===== config.mk =====
export PLATFORM = asap7
export DESIGN_NAME = matrix_result_streamer_flat
export DESIGN_NICKNAME = d
export VERILOG_FILES = /design/src/rtl/matrix_pkg.sv /design/src/rtl/matrix_result_streamer_if.sv /design/src/rtl/elem_saturate.sv /design/src/rtl/matrix_result_streamer.sv /design/src/flat_wrapper.sv
export SDC_FILE = /design/constraint.sdc
export NUM_CORES = 1
export LEC_CHECK = 0
export BUFFER_PORTS_ARGS = -buffer_cell BUFx4_ASAP7_75t_R
export CORE_MARGIN = 1.5
export CORE_UTILIZATION = 40
export CORNER = TC
export CTS_CLUSTER_DIAMETER = 40
export DETAILED_ROUTE_END_ITERATION = 16
export GPL_ROUTABILITY_DRIVEN = 1
export SYNTH_ARGS = -nofsm -noshare
export SYNTH_HDL_FRONTEND = slang
export SYNTH_SLANG_ARGS = --single-unit

===== constraint.sdc =====
# times in ps, capacitances in fF
create_clock -name clk -period 620 [get_ports clk]
set_clock_uncertainty 15 [all_clocks]
set_input_delay 155 -clock clk [delete_from_list [all_inputs] [get_ports clk]]
set_output_delay 155 -clock clk [all_outputs]
set_load 3 [all_outputs]

===== src/rtl/matrix_pkg.sv =====
// Shared widths, saturation limit and state encoding for the matrix result streamer.
package matrix_pkg;
    localparam int ELEM_W = 32;
    localparam int N_ELEM = 16;
    localparam int MAT_W  = ELEM_W * N_ELEM;
    localparam int IDX_W  = $clog2(N_ELEM);

    localparam logic [15:0] SAT_LIMIT = 16'hFFFF;

    typedef enum logic {
        ST_IDLE   = 1'b0,
        ST_STREAM = 1'b1
    } state_e;
endpackage


===== src/rtl/matrix_result_streamer_if.sv =====
// Load side and element stream of the matrix result streamer; master is the streamer itself.
interface matrix_result_streamer_if;
    import matrix_pkg::*;

    logic               load;
    logic [MAT_W-1:0]   matrix_in;
    logic               narrow;
    logic               load_ready;
    logic [ELEM_W-1:0]  out_data;
    logic [1:0]         out_row;
    logic [1:0]         out_col;
    logic               out_valid;
    logic               out_ready;
    logic               out_last;
    logic [7:0]         frames_done;

    modport master (
        input  load, matrix_in, narrow, out_ready,
        output load_ready, out_data, out_row, out_col, out_valid, out_last, frames_done
    );

    modport slave (
        output load, matrix_in, narrow, out_ready,
        input  load_ready, out_data, out_row, out_col, out_valid, out_last, frames_done
    );
endinterface


===== src/rtl/elem_saturate.sv =====
// Clamps one element to the 16-bit limit when narrow is set; purely combinational.
module elem_saturate
    import matrix_pkg::*;
(
    input  logic [ELEM_W-1:0] elem_in,
    input  logic              narrow,
    output logic [ELEM_W-1:0] elem_out
);
    localparam logic [ELEM_W-1:0] LIMIT = ELEM_W'(SAT_LIMIT);

    assign elem_out = (narrow && (elem_in > LIMIT)) ? LIMIT : elem_in;
endmodule


===== src/rtl/matrix_result_streamer.sv =====
// Captures a 4x4 product matrix and streams it element by element, row-major.
// One cycle load-to-valid; load is re-accepted on the final transfer so frames run back to back.
module matrix_result_streamer #(
    parameter int ELEM_W = matrix_pkg::ELEM_W,
    parameter int N_ELEM = matrix_pkg::N_ELEM
) (
    input  logic                       clk,
    input  logic                       reset,
    matrix_result_streamer_if.master   bus
);
    import matrix_pkg::*;

    localparam int              IW   = $clog2(N_ELEM);
    localparam logic [IW-1:0]   LAST = IW'(N_ELEM - 1);

    state_e                     state_q, state_d;
    logic [IW-1:0]              idx_q, idx_d;
    logic [N_ELEM*ELEM_W-1:0]   mat_q, mat_d;
    logic                       narrow_q, narrow_d;
    logic [7:0]                 frames_q, frames_d;

    logic                       streaming;
    logic                       at_last;
    logic                       xfer;
    logic                       accept;
    logic [ELEM_W-1:0]          elem_sel;

    always_comb begin
        streaming      = (state_q == ST_STREAM);
        at_last        = streaming && (idx_q == LAST);
        xfer           = streaming && bus.out_ready;
        bus.load_ready = !streaming || (at_last && bus.out_ready);
        accept         = bus.load && bus.load_ready;

        state_d  = state_q;
        idx_d    = idx_q;
        mat_d    = mat_q;
        narrow_d = narrow_q;
        frames_d = frames_q;

        if (xfer) begin
            idx_d = idx_q + 1'b1;
            if (at_last) begin
                frames_d = frames_q + 8'd1;
                state_d  = ST_IDLE;
            end
        end

        // A load accepted on the final transfer overrides the return to idle.
        if (accept) begin
            mat_d    = bus.matrix_in;
            narrow_d = bus.narrow;
            idx_d    = '0;
            state_d  = ST_STREAM;
        end
    end

    always_ff @(posedge clk) begin
        if (reset) begin
            state_q  <= ST_IDLE;
            idx_q    <= '0;
            mat_q    <= '0;
            narrow_q <= 1'b0;
            frames_q <= '0;
        end else begin
            state_q  <= state_d;
            idx_q    <= idx_d;
            mat_q    <= mat_d;
            narrow_q <= narrow_d;
            frames_q <= frames_d;
        end
    end

    // Elements come only from the captured copy, so upstream may change matrix_in freely.
    assign elem_sel = mat_q[int'(idx_q) * ELEM_W +: ELEM_W];

    elem_saturate u_sat (
        .elem_in  (elem_sel),
        .narrow   (narrow_q),
        .elem_out (bus.out_data)
    );

    assign bus.out_valid   = streaming;
    assign bus.out_last    = at_last;
    assign bus.out_row     = idx_q[3:2];
    assign bus.out_col     = idx_q[1:0];
    assign bus.frames_done = frames_q;
endmodule


===== src/flat_wrapper.sv =====
// flat-port wrapper written by rule: the top's interface ports become plain ports
module matrix_result_streamer_flat import matrix_pkg::*;
#(
    parameter int ELEM_W = matrix_pkg::ELEM_W,
    parameter int N_ELEM = matrix_pkg::N_ELEM
)
  (clk, reset, bus_load, bus_matrix_in, bus_narrow, bus_out_ready, bus_load_ready, bus_out_data, bus_out_row, bus_out_col, bus_out_valid, bus_out_last, bus_frames_done);
  matrix_result_streamer_if bus_i ();
  input  logic clk;
  input  logic reset;
  input wire logic [$bits(bus_i.load)-1:0] bus_load;
  input wire logic [$bits(bus_i.matrix_in)-1:0] bus_matrix_in;
  input wire logic [$bits(bus_i.narrow)-1:0] bus_narrow;
  input wire logic [$bits(bus_i.out_ready)-1:0] bus_out_ready;
  output wire logic [$bits(bus_i.load_ready)-1:0] bus_load_ready;
  output wire logic [$bits(bus_i.out_data)-1:0] bus_out_data;
  output wire logic [$bits(bus_i.out_row)-1:0] bus_out_row;
  output wire logic [$bits(bus_i.out_col)-1:0] bus_out_col;
  output wire logic [$bits(bus_i.out_valid)-1:0] bus_out_valid;
  output wire logic [$bits(bus_i.out_last)-1:0] bus_out_last;
  output wire logic [$bits(bus_i.frames_done)-1:0] bus_frames_done;
  assign bus_i.load = bus_load;
  assign bus_i.matrix_in = bus_matrix_in;
  assign bus_i.narrow = bus_narrow;
  assign bus_i.out_ready = bus_out_ready;
  assign bus_load_ready = bus_i.load_ready;
  assign bus_out_data = bus_i.out_data;
  assign bus_out_row = bus_i.out_row;
  assign bus_out_col = bus_i.out_col;
  assign bus_out_valid = bus_i.out_valid;
  assign bus_out_last = bus_i.out_last;
  assign bus_frames_done = bus_i.frames_done;
  matrix_result_streamer #(.ELEM_W(ELEM_W), .N_ELEM(N_ELEM)) u_core (.clk(clk), .reset(reset), .bus(bus_i));
endmodule

===== asap7_excerpts/config.mk =====
# Excerpt of asap7/config.mk
# A value set with ?= is a default, which the design's own settings replace.
export DONT_USE_CELLS          = *x1p*_ASAP7* *xp*_ASAP7*
export DONT_USE_CELLS          += SDF* ICG*
export MIN_ROUTING_LAYER       ?= M2
export MIN_CLK_ROUTING_LAYER   ?= M4
export MAX_ROUTING_LAYER       ?= M7

===== asap7_excerpts/tech.lef =====
# Excerpt of asap7/lef/asap7_tech_1x_201209.lef
LAYER M2
  TYPE ROUTING ;
  DIRECTION HORIZONTAL ;
  WIDTH 0.018 ;
  PITCH 0.045 0.036 ;
END M2
LAYER M3
  TYPE ROUTING ;
  DIRECTION VERTICAL ;
  PITCH 0.036 ;
  WIDTH 0.018 ;
END M3
LAYER M4
  TYPE ROUTING ;
  DIRECTION HORIZONTAL ;
  PITCH 0.048 ;
  WIDTH 0.024 ;
END M4
LAYER M5
  TYPE ROUTING ;
  DIRECTION VERTICAL ;
  PITCH 0.048 ;
  WIDTH 0.024 ;
END M5
LAYER M6
  TYPE ROUTING ;
  DIRECTION HORIZONTAL ;
  PITCH 0.064 ;
  WIDTH 0.032 ;
END M6
LAYER M7
  TYPE ROUTING ;
  DIRECTION VERTICAL ;
  PITCH 0.064 ;
  WIDTH 0.032 ;
  TYPE ROUTING ;
  DIRECTION VERTICAL ;
END M7
# Excerpt of asap7/lef/asap7sc7p5t_28_R_1x_220121a.lef
SITE asap7sc7p5t
  CLASS CORE ;
  SIZE 0.054 BY 0.270 ;
END asap7sc7p5t

===== asap7_excerpts/setRC.tcl =====
# Excerpt of asap7/setRC.tcl
# Resistance in kohm and capacitance in fF, per um of wire. Final timing uses extracted values instead.
set_layer_rc -layer M2 -resistance 4.62311E-02 -capacitance 1.84542E-01
set_layer_rc -layer M3 -resistance 3.63251E-02 -capacitance 1.53955E-01
set_layer_rc -layer M4 -resistance 2.03083E-02 -capacitance 1.89434E-01
set_layer_rc -layer M5 -resistance 1.93005E-02 -capacitance 1.71593E-01
set_layer_rc -layer M6 -resistance 1.18619E-02 -capacitance 1.76146E-01
set_layer_rc -layer M7 -resistance 1.25311E-02 -capacitance 1.47030E-01
set_wire_rc -signal -resistance 3.23151E-02 -capacitance 1.73323E-01
set_wire_rc -clock -resistance 5.13971E-02 -capacitance 1.44549E-01

===== asap7_excerpts/cells.lib =====
/* An excerpt, not the whole library; the values are those that the flow read. It holds, for a
   selection of cell families, the type with the most instances after synthesis of the first run.
   Some cells of the worst setup path after layout of the first run are included. Some of that
   path's arcs have their delay table, in full. Where several tables fit an arc's edges, the slowest
   sets its delay; tables that set no delay on this path are left out. The other tables are samples,
   cut to their first index points. All files have the units and conditions of the first. Other
   cells, attributes and tables are omitted. */
/* asap7/lib/NLDM/asap7sc7p5t_AO_RVT_TT_nldm_211120.lib.gz */
library (asap7sc7p5t_AO_RVT_TT_nldm_211120) {
  delay_model : table_lookup;
  capacitive_load_unit (1,ff);
  leakage_power_unit : "1pW";
  time_unit : "1ps";
  voltage_unit : "1V";
  nom_temperature : 25;
  nom_voltage : 0.7;
  operating_conditions (PVT_0P7V_25C) {
    process : 1;
    temperature : 25;
    voltage : 0.7;
  }
  cell (AO21x1_ASAP7_75t_R) {
    area : 0.08748;
    leakage_power () {
      value : 121.333;
    }
    pin (Y) {
      direction : output;
      function : "(A1 * A2) + (B)";
    }
    pin (A1) {
      direction : input;
      capacitance : 0.556025;
      rise_capacitance : 0.556025;
      fall_capacitance : 0.547479;
    }
    pin (A2) {
      direction : input;
      capacitance : 0.57002;
      rise_capacitance : 0.57002;
      fall_capacitance : 0.56961;
    }
    pin (B) {
      direction : input;
      capacitance : 0.570737;
      rise_capacitance : 0.56451;
      fall_capacitance : 0.570737;
    }
  }
}
/* asap7/lib/NLDM/asap7sc7p5t_INVBUF_RVT_TT_nldm_220122.lib.gz */
library (asap7sc7p5t_INVBUF_RVT_TT_nldm_211120) {
  lu_table_template (delay_template_7x7_x1) {
    variable_1 : input_net_transition;
    variable_2 : total_output_net_capacitance;
  }
  cell (BUFx12f_ASAP7_75t_R) {
    area : 0.26244;
    pin (Y) {
      direction : output;
      function : "A";
      timing () {
        related_pin : "A";
        timing_sense : positive_unate;
        timing_type : combinational;
        cell_fall (delay_template_7x7_x1) {
          index_1 ("5, 10, 20, 40, 80, 160, 320");
          index_2 ("5.76, 11.52, 23.04, 46.08, 92.16, 184.32, 368.64");
          values ( \
            "16.2531, 18.6136, 22.5512, 29.5339, 42.7988, 68.9533, 121.104", \
            "18.1214, 20.4883, 24.4453, 31.4325, 44.7167, 70.8636, 122.995", \
            "21.6225, 23.9807, 27.9103, 34.9016, 48.1752, 74.3416, 126.496", \
            "27.5888, 30.0249, 34.0631, 41.1239, 54.4568, 80.5981, 132.747", \
            "35.7581, 38.3931, 42.6129, 49.87, 63.2443, 89.4197, 141.538", \
            "46.9161, 49.8208, 54.4359, 61.9201, 75.4442, 101.596, 153.748", \
            "62.2664, 65.6266, 70.7808, 78.7848, 92.6449, 118.666, 170.649" \
          );
        }
      }
    }
    pin (A) {
      direction : input;
      capacitance : 2.34288;
      rise_capacitance : 2.34288;
      fall_capacitance : 2.34141;
    }
  }
  cell (BUFx2_ASAP7_75t_R) {
    area : 0.0729;
    leakage_power () {
      value : 136.426;
    }
    pin (Y) {
      direction : output;
      function : "A";
    }
    pin (A) {
      direction : input;
      capacitance : 0.534279;
      rise_capacitance : 0.534279;
      fall_capacitance : 0.53423;
    }
  }
}
/* asap7/lib/NLDM/asap7sc7p5t_OA_RVT_TT_nldm_211120.lib.gz */
library (asap7sc7p5t_OA_RVT_TT_nldm_211120) {
  lu_table_template (delay_template_7x7_x1) {
    variable_1 : input_net_transition;
    variable_2 : total_output_net_capacitance;
  }
  cell (OA211x2_ASAP7_75t_R) {
    area : 0.11664;
    leakage_power () {
      value : 158.446;
    }
    pin (Y) {
      direction : output;
      function : "(A1 * B * C) + (A2 * B * C)";
    }
    pin (A1) {
      direction : input;
      capacitance : 0.488092;
      rise_capacitance : 0.483123;
      fall_capacitance : 0.488092;
    }
    pin (A2) {
      direction : input;
      capacitance : 0.516908;
      rise_capacitance : 0.516651;
      fall_capacitance : 0.516908;
    }
    pin (B) {
      direction : input;
      capacitance : 0.393812;
      rise_capacitance : 0.393812;
      fall_capacitance : 0.387549;
    }
    pin (C) {
      direction : input;
      capacitance : 0.404454;
      rise_capacitance : 0.404454;
      fall_capacitance : 0.395856;
    }
  }
  cell (OA33x2_ASAP7_75t_R) {
    area : 0.1458;
    pin (Y) {
      direction : output;
      function : "(A1 * B1) + (A1 * B2) + (A1 * B3) + (A2 * B1) + (A2 * B2) + (A2 * B3) + (A3 * B1) + (A3 * B2) + (A3 * B3)";
      timing () {
        related_pin : "A2";
        timing_sense : positive_unate;
        timing_type : combinational;
        when : "(!A1 * !A3 * B1 * B2 * !B3)";
        cell_fall (delay_template_7x7_x1) {
          index_1 ("5, 10, 20, 40, 80, 160, 320");
          index_2 ("1.44, 2.88, 5.76, 11.52, 23.04, 46.08, 92.16");
          values ( \
            "40.1952, 44.6858, 51.7452, 63.2506, 83.4063, 121.436, 196.465", \
            "41.4551, 45.9454, 53.0047, 64.5159, 84.6511, 122.697, 197.727", \
            "43.9112, 48.3979, 55.4549, 66.9661, 87.103, 125.141, 200.182", \
            "48.9388, 53.4201, 60.4654, 71.9837, 92.122, 130.17, 205.201", \
            "57.9186, 62.5372, 69.6828, 81.2595, 101.468, 139.527, 214.585", \
            "72.0469, 76.8705, 84.4179, 96.3675, 116.83, 155.022, 230.139", \
            "92.9763, 98.3158, 106.322, 118.753, 139.629, 177.982, 253.188" \
          );
        }
      }
    }
    pin (A1) {
      direction : input;
      capacitance : 0.515753;
      rise_capacitance : 0.514662;
      fall_capacitance : 0.515753;
    }
    pin (A2) {
      direction : input;
      capacitance : 0.48583;
      rise_capacitance : 0.485662;
      fall_capacitance : 0.48583;
    }
    pin (A3) {
      direction : input;
      capacitance : 0.550441;
      rise_capacitance : 0.550441;
      fall_capacitance : 0.542325;
    }
    pin (B1) {
      direction : input;
      capacitance : 0.548862;
      rise_capacitance : 0.542204;
      fall_capacitance : 0.548862;
    }
    pin (B2) {
      direction : input;
      capacitance : 0.529477;
      rise_capacitance : 0.523127;
      fall_capacitance : 0.529477;
    }
    pin (B3) {
      direction : input;
      capacitance : 0.585068;
      rise_capacitance : 0.585068;
      fall_capacitance : 0.585057;
    }
  }
}
/* asap7/lib/NLDM/asap7sc7p5t_SEQ_RVT_TT_nldm_220123.lib */
library (asap7sc7p5t_SEQ_RVT_TT_nldm_220123) {
  power_lut_template (passive_power_template_7x1) {
    variable_1 : input_transition_time;
  }
  cell (DFFHQNx1_ASAP7_75t_R) {
    area : 0.2916;
    leakage_power () {
      value : 229.737;
    }
    pin (QN) {
      direction : output;
      function : "IQN";
    }
    pin (CLK) {
      direction : input;
      capacitance : 0.474736;
      rise_capacitance : 0.474467;
      fall_capacitance : 0.474736;
      internal_power () {
        when : "(!D * !QN)";
        fall_power (passive_power_template_7x1) {
          index_1 ("5, 10");
          values ( \
            "0.573837, 0.570405" \
          );
        }
      }
    }
    pin (D) {
      direction : input;
      capacitance : 0.558822;
      rise_capacitance : 0.558822;
      fall_capacitance : 0.555706;
    }
    ff (IQN,IQNN) {
      clocked_on : "CLK";
      next_state : "!D";
    }
  }
}
/* asap7/lib/NLDM/asap7sc7p5t_SIMPLE_RVT_TT_nldm_211120.lib.gz */
library (asap7sc7p5t_SIMPLE_RVT_TT_nldm_211120) {
  cell (NAND2x1_ASAP7_75t_R) {
    area : 0.08748;
    leakage_power () {
      value : 91.2355;
    }
    pin (Y) {
      direction : output;
      function : "(!A) + (!B)";
    }
    pin (A) {
      direction : input;
      capacitance : 0.990183;
      rise_capacitance : 0.990183;
      fall_capacitance : 0.953971;
    }
    pin (B) {
      direction : input;
      capacitance : 0.990331;
      rise_capacitance : 0.988843;
      fall_capacitance : 0.990331;
    }
  }
}

* The excerpt's cells in the synthesized netlist of the first run
** Instances and area
- OA211x2 :: number 753, area 87.830 um^2
- DFFHQNx1 :: number 526, area 153.382 um^2
- NAND2x1 :: number 506, area 44.265 um^2
- AO21x1 :: number 290, area 25.369 um^2
- BUFx2 :: number 286, area 20.849 um^2
- OA33x2 :: number 16, area 2.333 um^2
- other types (18) :: number 520, area 37.121 um^2
- total :: number 2897, area 371.148 um^2

* Slew, load and delay along the final worst setup path of the first run
With extracted wires. A load is pins plus wire; the timer also models wire resistance, so a delay can differ from the table's value at that load.
** Launch
- Kind :: register to output
- Launch clock arrival :: 106.7 ps
** Arcs
- DFFHQNx3 :: pins CLK -> QN, edge in and out rise -> fall, wire delay to the input 0.0 ps, slew at the input 18.0 ps, output load 6.39 fF, cell delay 84.0 ps
- BUFx12f :: pins A -> Y, edge in and out fall -> fall, wire delay to the input 0.5 ps, slew at the input 41.8 ps, output load 15.11 fF, cell delay 30.2 ps
- BUFx4f :: pins A -> Y, edge in and out fall -> fall, wire delay to the input 4.2 ps, slew at the input 21.1 ps, output load 8.71 fF, cell delay 28.4 ps
- OA211x2 :: pins A1 -> Y, edge in and out fall -> fall, wire delay to the input 1.4 ps, slew at the input 21.1 ps, output load 0.80 fF, cell delay 33.8 ps
- OA33x2 :: pins A2 -> Y, edge in and out fall -> fall, wire delay to the input 0.1 ps, slew at the input 13.2 ps, output load 3.10 fF, cell delay 47.0 ps
- AND3x1 :: pins A -> Y, edge in and out fall -> fall, wire delay to the input 0.9 ps, slew at the input 25.1 ps, output load 0.98 fF, cell delay 21.1 ps
- OR4x1 :: pins D -> Y, edge in and out fall -> fall, wire delay to the input 0.1 ps, slew at the input 10.4 ps, output load 0.92 fF, cell delay 38.9 ps
- OR4x1 :: pins D -> Y, edge in and out fall -> fall, wire delay to the input 0.1 ps, slew at the input 15.3 ps, output load 2.61 fF, cell delay 48.0 ps
- BUFx6f :: pins A -> Y, edge in and out fall -> fall, wire delay to the input 0.2 ps, slew at the input 27.7 ps, output load 14.23 fF, cell delay 27.7 ps
- BUFx3 :: pins A -> Y, edge in and out fall -> fall, wire delay to the input 6.2 ps, slew at the input 30.7 ps, output load 2.17 fF, cell delay 26.4 ps
- AOI21x1 :: pins A2 -> Y, edge in and out fall -> rise, wire delay to the input 0.2 ps, slew at the input 10.4 ps, output load 0.70 fF, cell delay 11.6 ps
- BUFx4 :: pins A -> Y, edge in and out rise -> rise, wire delay to the input 0.1 ps, slew at the input 17.7 ps, output load 3.26 fF, cell delay 28.5 ps
** At the end point
- Arrival :: 546.4 ps
- Required time :: 450.0 ps
- Path slack :: -96.4 ps

==> results of run 1 <==
==> placed cells by master, fill, tap and decap left out, drive strengths merged <==
cell / n
OA21: 16
XNOR2: 3
OR3: 85
AO221: 16
BUF: 697
NAND2: 506
CKINVDC: 1
OA211: 753
NOR2: 18
AO21: 290
OR4: 7
INV: 281
AOI21: 17
NAND3: 16
DFFHQN: 526
OR5: 1
OA33: 16
AND2: 2
OR2: 3
OAI21: 3
AND3: 42
==> synth_stat cells, drive strengths merged <==
cell	n	area, sq um
OR4	7	0.7144
OR5	1	0.1166
AND2	2	0.1750
AO221	16	2.333
OA33	16	2.333
OA21	16	1.633
NAND3	16	2.566
BUF	304	22.72
AO21	290	25.37
INV	273	11.96
NAND2	506	44.26
OR3	85	7.436
OAI21	3	0.3499
NOR2	18	1.575
OR2	3	0.2624
AOI21	17	1.983
DFFHQN	526	153.4
OA211	753	87.83
AND3	42	3.674
XNOR2	3	0.4811
==> path summary, 6_finish.rpt <==
path         cells after the start  slack (ps)                        end                       from
min                              2          57  u_core.bus.frames_done[5]                      reset
max                             11         -96           bus_out_data[20]            u_core.idx_q[1]
max reg2reg                     10          36          u_core.mat_q[426]            u_core.idx_q[1]
min reg2reg                      2          57  u_core.bus.frames_done[6]  u_core.bus.frames_done[6]
==> per-stage QoR <==
step	instances	hold WS [ps]
2_1_floorplan	2897	52.09
4_1_cts	3563	47.24
6_report	3580	56.58
5_1_grt	3580	48.23
3_5_place_dp	3500	57.03
3_3_place_gp	3500	53.93
==> layout make-up <==
type                            count  area (sq um)
Multi-Input combinational cell   1794         183.3
Inverter                          273         12.01
Timing Repair Buffer              650         72.42
Fill cell                        4623         476.4
Tap cell                          281         8.194
Sequential cell                   526         153.5
Clock buffer                       47         12.55
Clock inverter                      9         1.035
==> state kept, by name, indices dropped and copies added, names as in the netlist <==
signal,flops
u_core.mat_q,512
u_core.bus.frames_done,8
u_core.idx_q,4
u_core.bus.out_valid,1
u_core.narrow_q,1
==> what timing repair did <==
action                                  in CTS  in global routing
pin swaps                                    0                 14
hold buffers                                 0                  0
gates cloned                                 1                  4
resized for setup                           31                 68
endpoints found under the setup margin      32                 33
setup buffers                                6                 10
==> per-layer routing <==
layer | track usage, % | wire length [um] | vias to the layer above
M1 | - | - | 11000
M2 | 30.16 | 4767 | 16270
M3 | 21.67 | 5214 | 2248
M4 | 5.174 | 1536 | 483
M5 | 6.330 | 1058 | 10
M6 | 0.09334 | 18 | 0
M7 | 0 | 0 | -
==> critical path, cell delays in order (launching register included) <==
cell and delay [ps]:
DFFHQNx3 84, BUFx12f 30, BUFx4f 28, OA211x2 34
OA33x2 47, AND3x1 21, OR4x1 39, OR4x1 48
BUFx6f 28, BUFx3 26, AOI21x1 12, BUFx4 29
==> logic make-up (layout without fill, tap and decap cells) <==
| group | count (synthesis) | in the layout | share of synthesized area, % |
|---|---|---|---|
| flops | 526 | 526 | 41.33 |
| buf+inv | 577 | 979 | 9.342 |
| simple gates | 680 | 680 | 16.38 |
| xor+xnor | 3 | 3 | 0.1296 |
| compound gates | 1111 | 1111 | 32.83 |
==> power breakdown <==
part           total [mW]  switching, mW  internal, mW
combinational       0.511          0.219         0.292
clock               0.807          0.374         0.433
sequential           1.15         0.0513          1.10
total                2.47          0.644          1.82
==> results.md, run 1 <==
- Final Instance Area: about 440 sq um
- Ys Warns: 1
- Post-DP HPWL: a little over 9000 um
- Die Height: between 30 and 40 um
- Syn Nets: roughly 3400
- Synthesized flop and latch total: roughly 530
- Worst slew margin: 16.19%
- VDD IR max: 2.418 mV
- First-pass GRT wire length: about 17000 um
- Final core occ: between 40% and 50%
- Worst skew pair latency: roughly 110 ps
- # H-tree levels: 1
- Fmax: approximately 1400 MHz
- CP Data Required Time: 450 ps
- Final antenna-violating net count: 0
- Place WS: 8.906 ps
- Clock Pin Slew Worst Setup and Hold Paths: ~18 ps
- I/O pin cnt: between 500 and 600
- Rows: around 110
- CTS tree: done
- Startpoint types: flip-flop
- Gr usage total: 12.75%
- Die ar.: roughly 1100 sq um
- Share of post-route cells with drive strength above 1: a little under half
- CP arrival: between 500 and 600 ps
- Clk sink count: between 500 and 600
- Via count: 30010
- Placed instance area: 422.5 sq um
- Routability Congestion: 0.6186
- Status: finished with violations
- Avg Cell Area, Syn: approximately 0.13 sq um
- DRT Pass-1 Iters: 7
- Leak Pwr: 415.0 nW
- Final period util: 115.6%
- Avg WL per Cell: approximately 3.5 um
- CP Class: reg -> out
- Cell variety after synth: 24
- DRT iter0 DRCs: 1165
- Sum Neg Setup Slack: -2833 ps
- Starting Density: 40.37%
- CP Capture Type: primary output
- Measured slew at the worst slew-check pin: 268.2 ps
- Core Area: between 900 and 1000 sq um
- PD cells: roughly 5600 nW/um^2
- Number of port buffers: roughly 560
- Gr ovfl total: 0
- Final nets: approximately 3800
- Final Setup Violations: 32
- Largest net degree at the start of global routing: around 160
- Slew Limit Fails: 0
- Crit Path Max Fanout: 15
- Unrepaired setup endpoints after global routing: true
- Hold Path Class: in -> reg
- Overall Power: roughly 2.5 mW
- PnR worst setup slack: -96.43 ps
- Max-capacitance violation count: 0
- CTS Root Cell: BUFx8
- Antenna diodes: 0
- TritonCTS buffer count: 31
- Sequential area share after synthesis: just over 40%
- Clock tree buffer depth: 3
- DR vias/cell: roughly 8.4
- Vias in the first global route: ~26000
- Total wire length: about 13000 um
- Violated checks: negative setup slack
- Fin. Hold Viols: 0
- Die width: between 30 and 40 um
- Post-layout min period: 716.4 ps
- Mapped Cells: roughly 2900
- Drt drc: 0
- Post-Syn Area: about 370 sq um
- Layout area overhead: 19.36%
No activity file was read; power rests on OpenSTA's default activity.
==> inputs of run 2 (changes only) <==
SETUP_SLACK_MARGIN = 5.0   (was not set)
clock period = 810 ps   (was 620 ps; I/O delays follow)
==> run 2 against run 1 <==
Net effect:
- routed wire length fell by 1.4%
- count of clock-buffer cells in the layout down 2
- total power decreased by 25%
- core utilization is 0.99 points lower
- critical path type unchanged
- worst setup slack better by 54 ps
- non-clock buffer count decreased by 35
- sequential share of layout area grew 0.73 points
- combinational power is 25% lower
- critical path depth shrank 1
- flip-flop and latch count stayed put
- hold slack got worse by 0.48 ps
- the run ends with max-slew violations, negative setup slack unresolved
- clock power fell by 27%
==> results.md, run 2 (synthesized netlist as in run 1, its figures left out) <==
- # H-tree levels: 1 (unchanged)
- Gate power share: 20.6% (about the same)
- Final nets: 3757 (-0.95%)
- Storage element area: 153.5 sq um (unchanged)
- Buffer and inverter count on the worst path: 4 (-1)
- Total wire length: 12420 um (-1.4%)
- Overall Power: 1.847 mW (-25%)
- CP arrival: 635 ps (+89 ps)
- Commonest non-fill, non-tap cell in the layout: OA211x2
- Post-DP HPWL: 9193 um (-1.7%)
- Largest net degree at the start of global routing: 138 (-16%)
- Multi-input logic area: 183.2 sq um (about the same)
- PD cells: 4256 nW/um^2 (-24%)
- HP Start: u_core.bus.frames_done[6]
- Drt drc: 0 (unchanged)
- Rows: 112 (unchanged)
- Measured slew at the worst slew-check pin: 327.0 ps (+58.83 ps)
- TritonCTS buffer count: 30 (-3.2%)
- Avg WL per Cell: 3.506 um (-0.34%)
- Vias in the first global route: 25820 (-0.95%)
- Unrepaired setup endpoints after global routing: true
- Most frequent cells in the layout: OA211x2, BUFx4, DFFHQNx1, NAND2x1, AO21x1
- Hold-fix buffers at CTS: 0 (unchanged)
- CP max stage delay: 77 ps (-7 ps)
- Clock tree buffer depth: 3 (unchanged)
- Die width: 33.46 um (unchanged)
- Clk sink count: 526 (unchanged)
- Gr ovfl total: 0 (unchanged)
- Sequential power share: 47.6% (+1.0 points)
- Routability Congestion: 0.6097 (-1.4%)
- CP Data Required Time: 593 ps (+143 ps)
- Max-capacitance violation count: 0 (unchanged)
- CP startpoint: u_core.idx_q[1]
- Final core occ: 47.19% (-0.99 points)
- VDD IR max: 1.675 mV (-31%)
- Number of port buffers: 563 (unchanged)
- Worst reg2reg path startpoint: u_core.idx_q[1]
- Final period util: 105.3%
- Leak Pwr: 395.0 nW (-4.8%)
- Fmax: ~1200 MHz
- DRT iter0 DRCs: 1136 (-2.5%)
- P_sw: 485.5 uW (-25%)
- Antenna diodes: 0 (unchanged)
- CP max-delay cell: OA211x2
- Gr usage total: 12.59% (-0.17 points)
- CP Class: reg -> out
- Hold Path Class: reg -> reg
- DRT Pass-1 Iters: 4 (-3)
- CTS tree: done
- Clock power share: 31.8% (-0.9 points)
- CP Capture Type: primary output
- Share of post-route cells with drive strength above 1: 45.00% (-0.71 points)
- Final Setup Violations: 32 (unchanged)
- Clock Pin Slew Worst Setup and Hold Paths: 18 ps (about the same)
- Net Sw Frac: 26.29% (+0.19 points)
- CTS Root Cell: BUFx8
- Layout Cells excl Fill: 3541 (-1.1%)
- Startpoint types: flip-flop
- Crit Path Max Fanout: 112 (+97)
- DR vias/cell: 8.434 (+0.61%)
- I/O pin cnt: 564 (unchanged)
- Die ar.: 1120 sq um (unchanged)
- Post-layout min period: between 800 and 900 ps
- Die Height: 33.46 um (unchanged)
- First-pass GRT wire length: 17130 um (-1.3%)
- Critical path, cell by cell: BUFx3 -> BUFx16f -> OA211x2 -> OR3x1 -> AND3x1 -> OR4x1 -> OR4x2 -> BUFx12f -> AO221x1 -> BUFx4
- Max reg flops: 512 (unchanged)
- Sum Neg Setup Slack: -976.1 ps (+1857 ps)
- Worst skew pair latency: 106 ps (about the same)
- Via count: 29870 (-0.49%)
- Status: finished with violations
- Fin. Hold Viols: 0 (unchanged)
- Slew Limit Fails: 14 (+14)
- Layout area overhead: 16.90%
- Final antenna-violating net count: 0 (unchanged)
- Post-Place Cells: 3480 (-0.57%)
- FILL cells: 4634 (+0.24%)
- Place WS: 88.14 ps (+79.24 ps)
- Core Area: 919.4 sq um (unchanged)
- Internal power: 1.361 mW (-25%)
- Most flops, register: u_core.mat_q
- Family with the most delay on the worst path: simple AND/OR/NAND/NOR gates
- PnR worst setup slack: -42.77 ps (+53.66 ps)
- Violated checks: max-slew violations, negative setup slack
- Starting Density: 40.37% (unchanged)
- Worst slew margin: -2.196% (-18 points)
-- run 2: changes by cell type in the layout (fill, tap and decap cells not counted), moves of 3 or more --
cell,delta
BUFx3,-3
BUFx12f,-10
BUFx6f,-40
BUFx4,+20
BUFx4f,+3
NAND2x2,-3
BUFx24,-6
INVx3,-3
NAND2x1,+3
-- run 2: final timing paths --
path	slack [ps]	to	cells after the start
worst max-delay path	-43	bus_out_data[13]	10
worst min-delay path	56	u_core.bus.frames_done[6]	2
worst max register to register	193	u_core.mat_q[72]	9
worst min register to register	56	u_core.bus.frames_done[6]	2
-- run 2: through the flow --
| stage | instance area, sq um | hold slack, ps |
|---|---|---|
| final | 433.9 | 56.10 |
| after floorplan | 371.1 | 52.09 |
| after global placement | 419.2 | 53.94 |
| after CTS | 432.8 | 56.08 |
| after global routing | 433.9 | 58.53 |
| after detailed placement | 419.2 | 56.14 |
-- run 2: area by class of cell --
cell class	instances	share of cell area [%]
timing repair buffer	615	14.86
tap	281	1.889
sequential	526	35.37
clock inverter	7	0.1445
multi-input combinational	1794	42.22
inverter	273	2.826
clock buffer	45	2.702
-- run 2: timing repair --
item,in CTS,in global routing
pin swaps,0,13
gates resized for setup,19,12
setup buffers,1,7
gates cloned,1,0
endpoints found under the setup margin,30,32
-- run 2: worst reg2reg max path, stage delays in order (launching register included) --
cell and delay, ps:
DFFHQNx3 70, BUFx3 28, BUFx3 20, BUFx6f 32, OR4x1 84, OAI21x1 22
BUFx3 77, BUFx3 121, AO21x1 102, OA211x2 27
-- run 2: power by group through the flow --
stage	sequential [mW]	combinational, mW	clock, mW
4_1_cts	0.880	0.377	0.590
3_3_place_gp	0.905	0.372	0
3_5_place_dp	0.904	0.374	0
5_1_grt	0.880	0.396	0.612
2_1_floorplan	0.896	0.262	0
6_report	0.879	0.381	0.587
-- run 2: routing by layer --
| metal | wire, um | global-route usage (%) |
|---|---|---|
| M7 | 4 | 0 |
| M6 | 0 | 0 |
| M5 | 947 | 5.540 |
| M4 | 1466 | 5.103 |
| M3 | 5277 | 22.28 |
| M2 | 4721 | 29.40 |
==> inputs of run 3 (changes only) <==
REMOVE_ABC_BUFFERS = 1   (was not set)
==> run 3 against run 2 <==
Net effect:
- the run ends with max-slew violations unresolved
- largest cell class unchanged
- clock power increased by 6.5%
- non-clock buffer count rose by 30
- routed wire length decreased by 7.6%
- critical path depth is the same
- via count shrank 0.24%
- combinational power is essentially flat
- worst setup slack better by 57 ps
- total power increased by 1.8%
- count of clock-buffer cells in the layout up 3
==> results.md, run 3 (synthesized netlist as in run 1, its figures left out) <==
- Fmax: 1256 MHz (+7.1%)
- Critical path, cell by cell: BUFx6f -> BUFx24 -> OA211x2 -> OA33x2 -> AND3x4 -> OR4x1 -> OR4x2 -> BUFx6f -> AO221x1 -> BUFx6f
- Clock Pin Slew Worst Setup and Hold Paths: 17 ps (about the same)
- Hold Path Class: reg -> reg
- Place WS: 78.42 ps (-9.728 ps)
- Post-DP HPWL: 7536 um (-18%)
- Clock tree buffer depth: 3 (unchanged)
- Gr usage total: 11.28% (-1.3 points)
- Unrepaired setup endpoints after global routing: true
- Final Setup Violations: 0 (-100%)
- HP Start: u_core.bus.frames_done[1]
- Antenna diodes: 0 (unchanged)
- Hold WS: 57.75 ps (+1.648 ps)
- Clk sink count: 526 (unchanged)
- FF-to-FF End: u_core.mat_q[308]
- Startpoint types: flip-flop
- Via count: 29790 (-0.24%)
- Number of port buffers: 563 (unchanged)
- DR vias/cell: 8.327 (-1.3%)
- Hold path cells: 2 (unchanged)
- Slew Limit Fails: 72 (+58)
- P_sw: 481.8 uW (-0.76%)
- DRT Pass-1 Iters: 4 (unchanged)
- Overall Power: 1.879 mW (+1.8%)
- # H-tree levels: 1 (unchanged)
- Drt drc: 0 (unchanged)
- Die Height: 33.46 um (unchanged)
- Final period util: 98.26% (-7.0 points)
- Buffer and inverter count on the worst path: 4 (unchanged)
- Die width: 33.46 um (unchanged)
- PnR worst setup slack: 14.07 ps (+56.84 ps)
- Fin. Hold Viols: 0 (unchanged)
- Rows: 112 (unchanged)
- Post-layout min period: 795.9 ps (-56.84 ps)
- Share of post-route cells with drive strength above 1: 45.92% (+0.92 points)
- Flop2flop setup slack: 104 ps (-89 ps)
- VDD IR max: 2.584 mV (+54%)
- Status: finished with violations
- Layout area overhead: 19.13%
- Family with the most delay on the worst path: simple AND/OR/NAND/NOR gates
- PD cells: 4250 nW/um^2 (-0.14%)
- CTS tree: done
- Worst slew margin: -30.74% (-29 points)
- Gr ovfl total: 0 (unchanged)
- Most flops, register: u_core.mat_q
- Vias in the first global route: 26120 (+1.2%)
- Hold EP: u_core.bus.frames_done[1]
- CP max stage delay: 86 ps (+9 ps)
- CP arrival: 578 ps (-57 ps)
- CP Capture Type: primary output
- Max reg flops: 512 (unchanged)
- CTS Root Cell: BUFx8
- Internal power: 1.397 mW (+2.7%)
- Gate power share: 20.2% (-0.4 points)
- Most frequent cells in the layout: OA211x2, BUFx4, DFFHQNx1, NAND2x1, AO21x1
- FILL cells: 4597 (-0.80%)
- I/O pin cnt: 564 (unchanged)
- Routability Congestion: 0.5800 (-4.9%)
- TritonCTS buffer count: 31 (+3.3%)
- DRT iter0 DRCs: 879 (-23%)
- Core Area: 919.4 sq um (unchanged)
- CP Class: reg -> out
- Final nets: 3790 (+0.88%)
- Measured slew at the worst slew-check pin: 418.4 ps (+91.36 ps)
- Clock power share: 33.2% (+1.4 points)
- Net Sw Frac: 25.64% (-0.65 points)
- Commonest non-fill, non-tap cell in the layout: OA211x2
- Final antenna-violating net count: 0 (unchanged)
- Most frequent CP cell: BUFx6f
- Max-capacitance violation count: 0 (unchanged)
- Largest net degree at the start of global routing: 147 (+6.5%)
- Worst skew pair latency: 106 ps (about the same)
- Hold-fix buffers at CTS: 0 (unchanged)
- Violated checks: max-slew violations
- Starting Density: 40.37% (unchanged)
- First-pass GRT wire length: 15960 um (-6.8%)
- R2r worst-path depth: 7 (-2)
- Sequential power share: 46.6% (-1.0 points)
- Total wire length: 11470 um (-7.6%)
- CP Data Required Time: 593 ps (about the same)
- Avg WL per Cell: 3.206 um (-8.6%)
- Leak Pwr: 416.0 nW (+5.3%)
- CP max-delay cell: DFFHQNx3
- Worst reg2reg path startpoint: u_core.idx_q[0]
- Crit Path Max Fanout: 25 (-78%)
- Die ar.: 1120 sq um (unchanged)
## run 3: worst reg2reg max path, stage delays in order (launching register included)
cell and delay [ps]:
DFFHQNx3 90, BUFx6f 31, BUFx8 32, OR4x1 50, OAI21x1 83, NAND2x2 100, BUFx10 64, OA211x2 229
## run 3: routing by layer
layer	global-route usage [%]	routed length (um)	up-vias
M7	0	0	-
M6	0	0	0
M5	4.245	730	0
M4	3.595	1237	418
M3	21.54	5207	2064
M2	26.01	4295	16320
M1	-	-	10990
## run 3: power by group through the flow
stage | clock network [mW] | registers, mW | logic [mW]
floorplan | 0 | 0.900 | 0.384
global placement | 0 | 0.900 | 0.364
detailed placement | 0 | 0.900 | 0.366
CTS | 0.630 | 0.876 | 0.369
global route | 0.652 | 0.876 | 0.396
finish | 0.625 | 0.875 | 0.380
## run 3: how the worst max path moves through the flow
stage                    startpoint         endpoint  slack [ps]  cells after the start
global placement    u_core.idx_q[2]  bus_out_data[1]          83                      8
global route        u_core.idx_q[1]  bus_out_data[2]          -4                     10
finish              u_core.idx_q[1]  bus_out_data[0]          14                     10
detailed placement  u_core.idx_q[2]  bus_out_data[5]          78                      8
CTS                 u_core.idx_q[1]  bus_out_data[5]          11                     11
floorplan           u_core.idx_q[1]  u_core.mat_q[0]       -5806                      4
## run 3: what timing repair did
action                                  4_1_cts  5_1_grt
endpoints found under the setup margin       32       32
setup buffers                                 2       20
resized for setup                            32       62
cloned                                        2       16
hold endpoints to repair                      0        0
pin swaps                                     0       31
## run 3: metrics by stage
step | TNS (ps) | util (%) | instances | cell area (sq um)
3_5_place_dp | 0 | 45.64 | 3481 | 419.6
3_3_place_gp | 0 | 45.64 | 3481 | 419.6
6_report | 0 | 48.09 | 3578 | 442.2
2_1_floorplan | -3064810 | - | 2593 | 348.4
5_1_grt | -61.08 | 48.09 | 3578 | 442.2
4_1_cts | 0 | 47.31 | 3542 | 434.9
## run 3: final cells by class
class | instances | area [sq um] | share of cell area, %
Timing Repair inverter | 2 | 0.1895 | 0.04287
Tap cell | 281 | 8.194 | 1.853
Clock inverter | 9 | 0.9185 | 0.2077
Clock buffer | 48 | 12.71 | 2.875
Timing Repair Buffer | 645 | 70.83 | 16.02
Sequential cell | 526 | 153.5 | 34.71
Inverter | 273 | 12.12 | 2.740
Multi-Input combinational cell | 1794 | 183.7 | 41.55
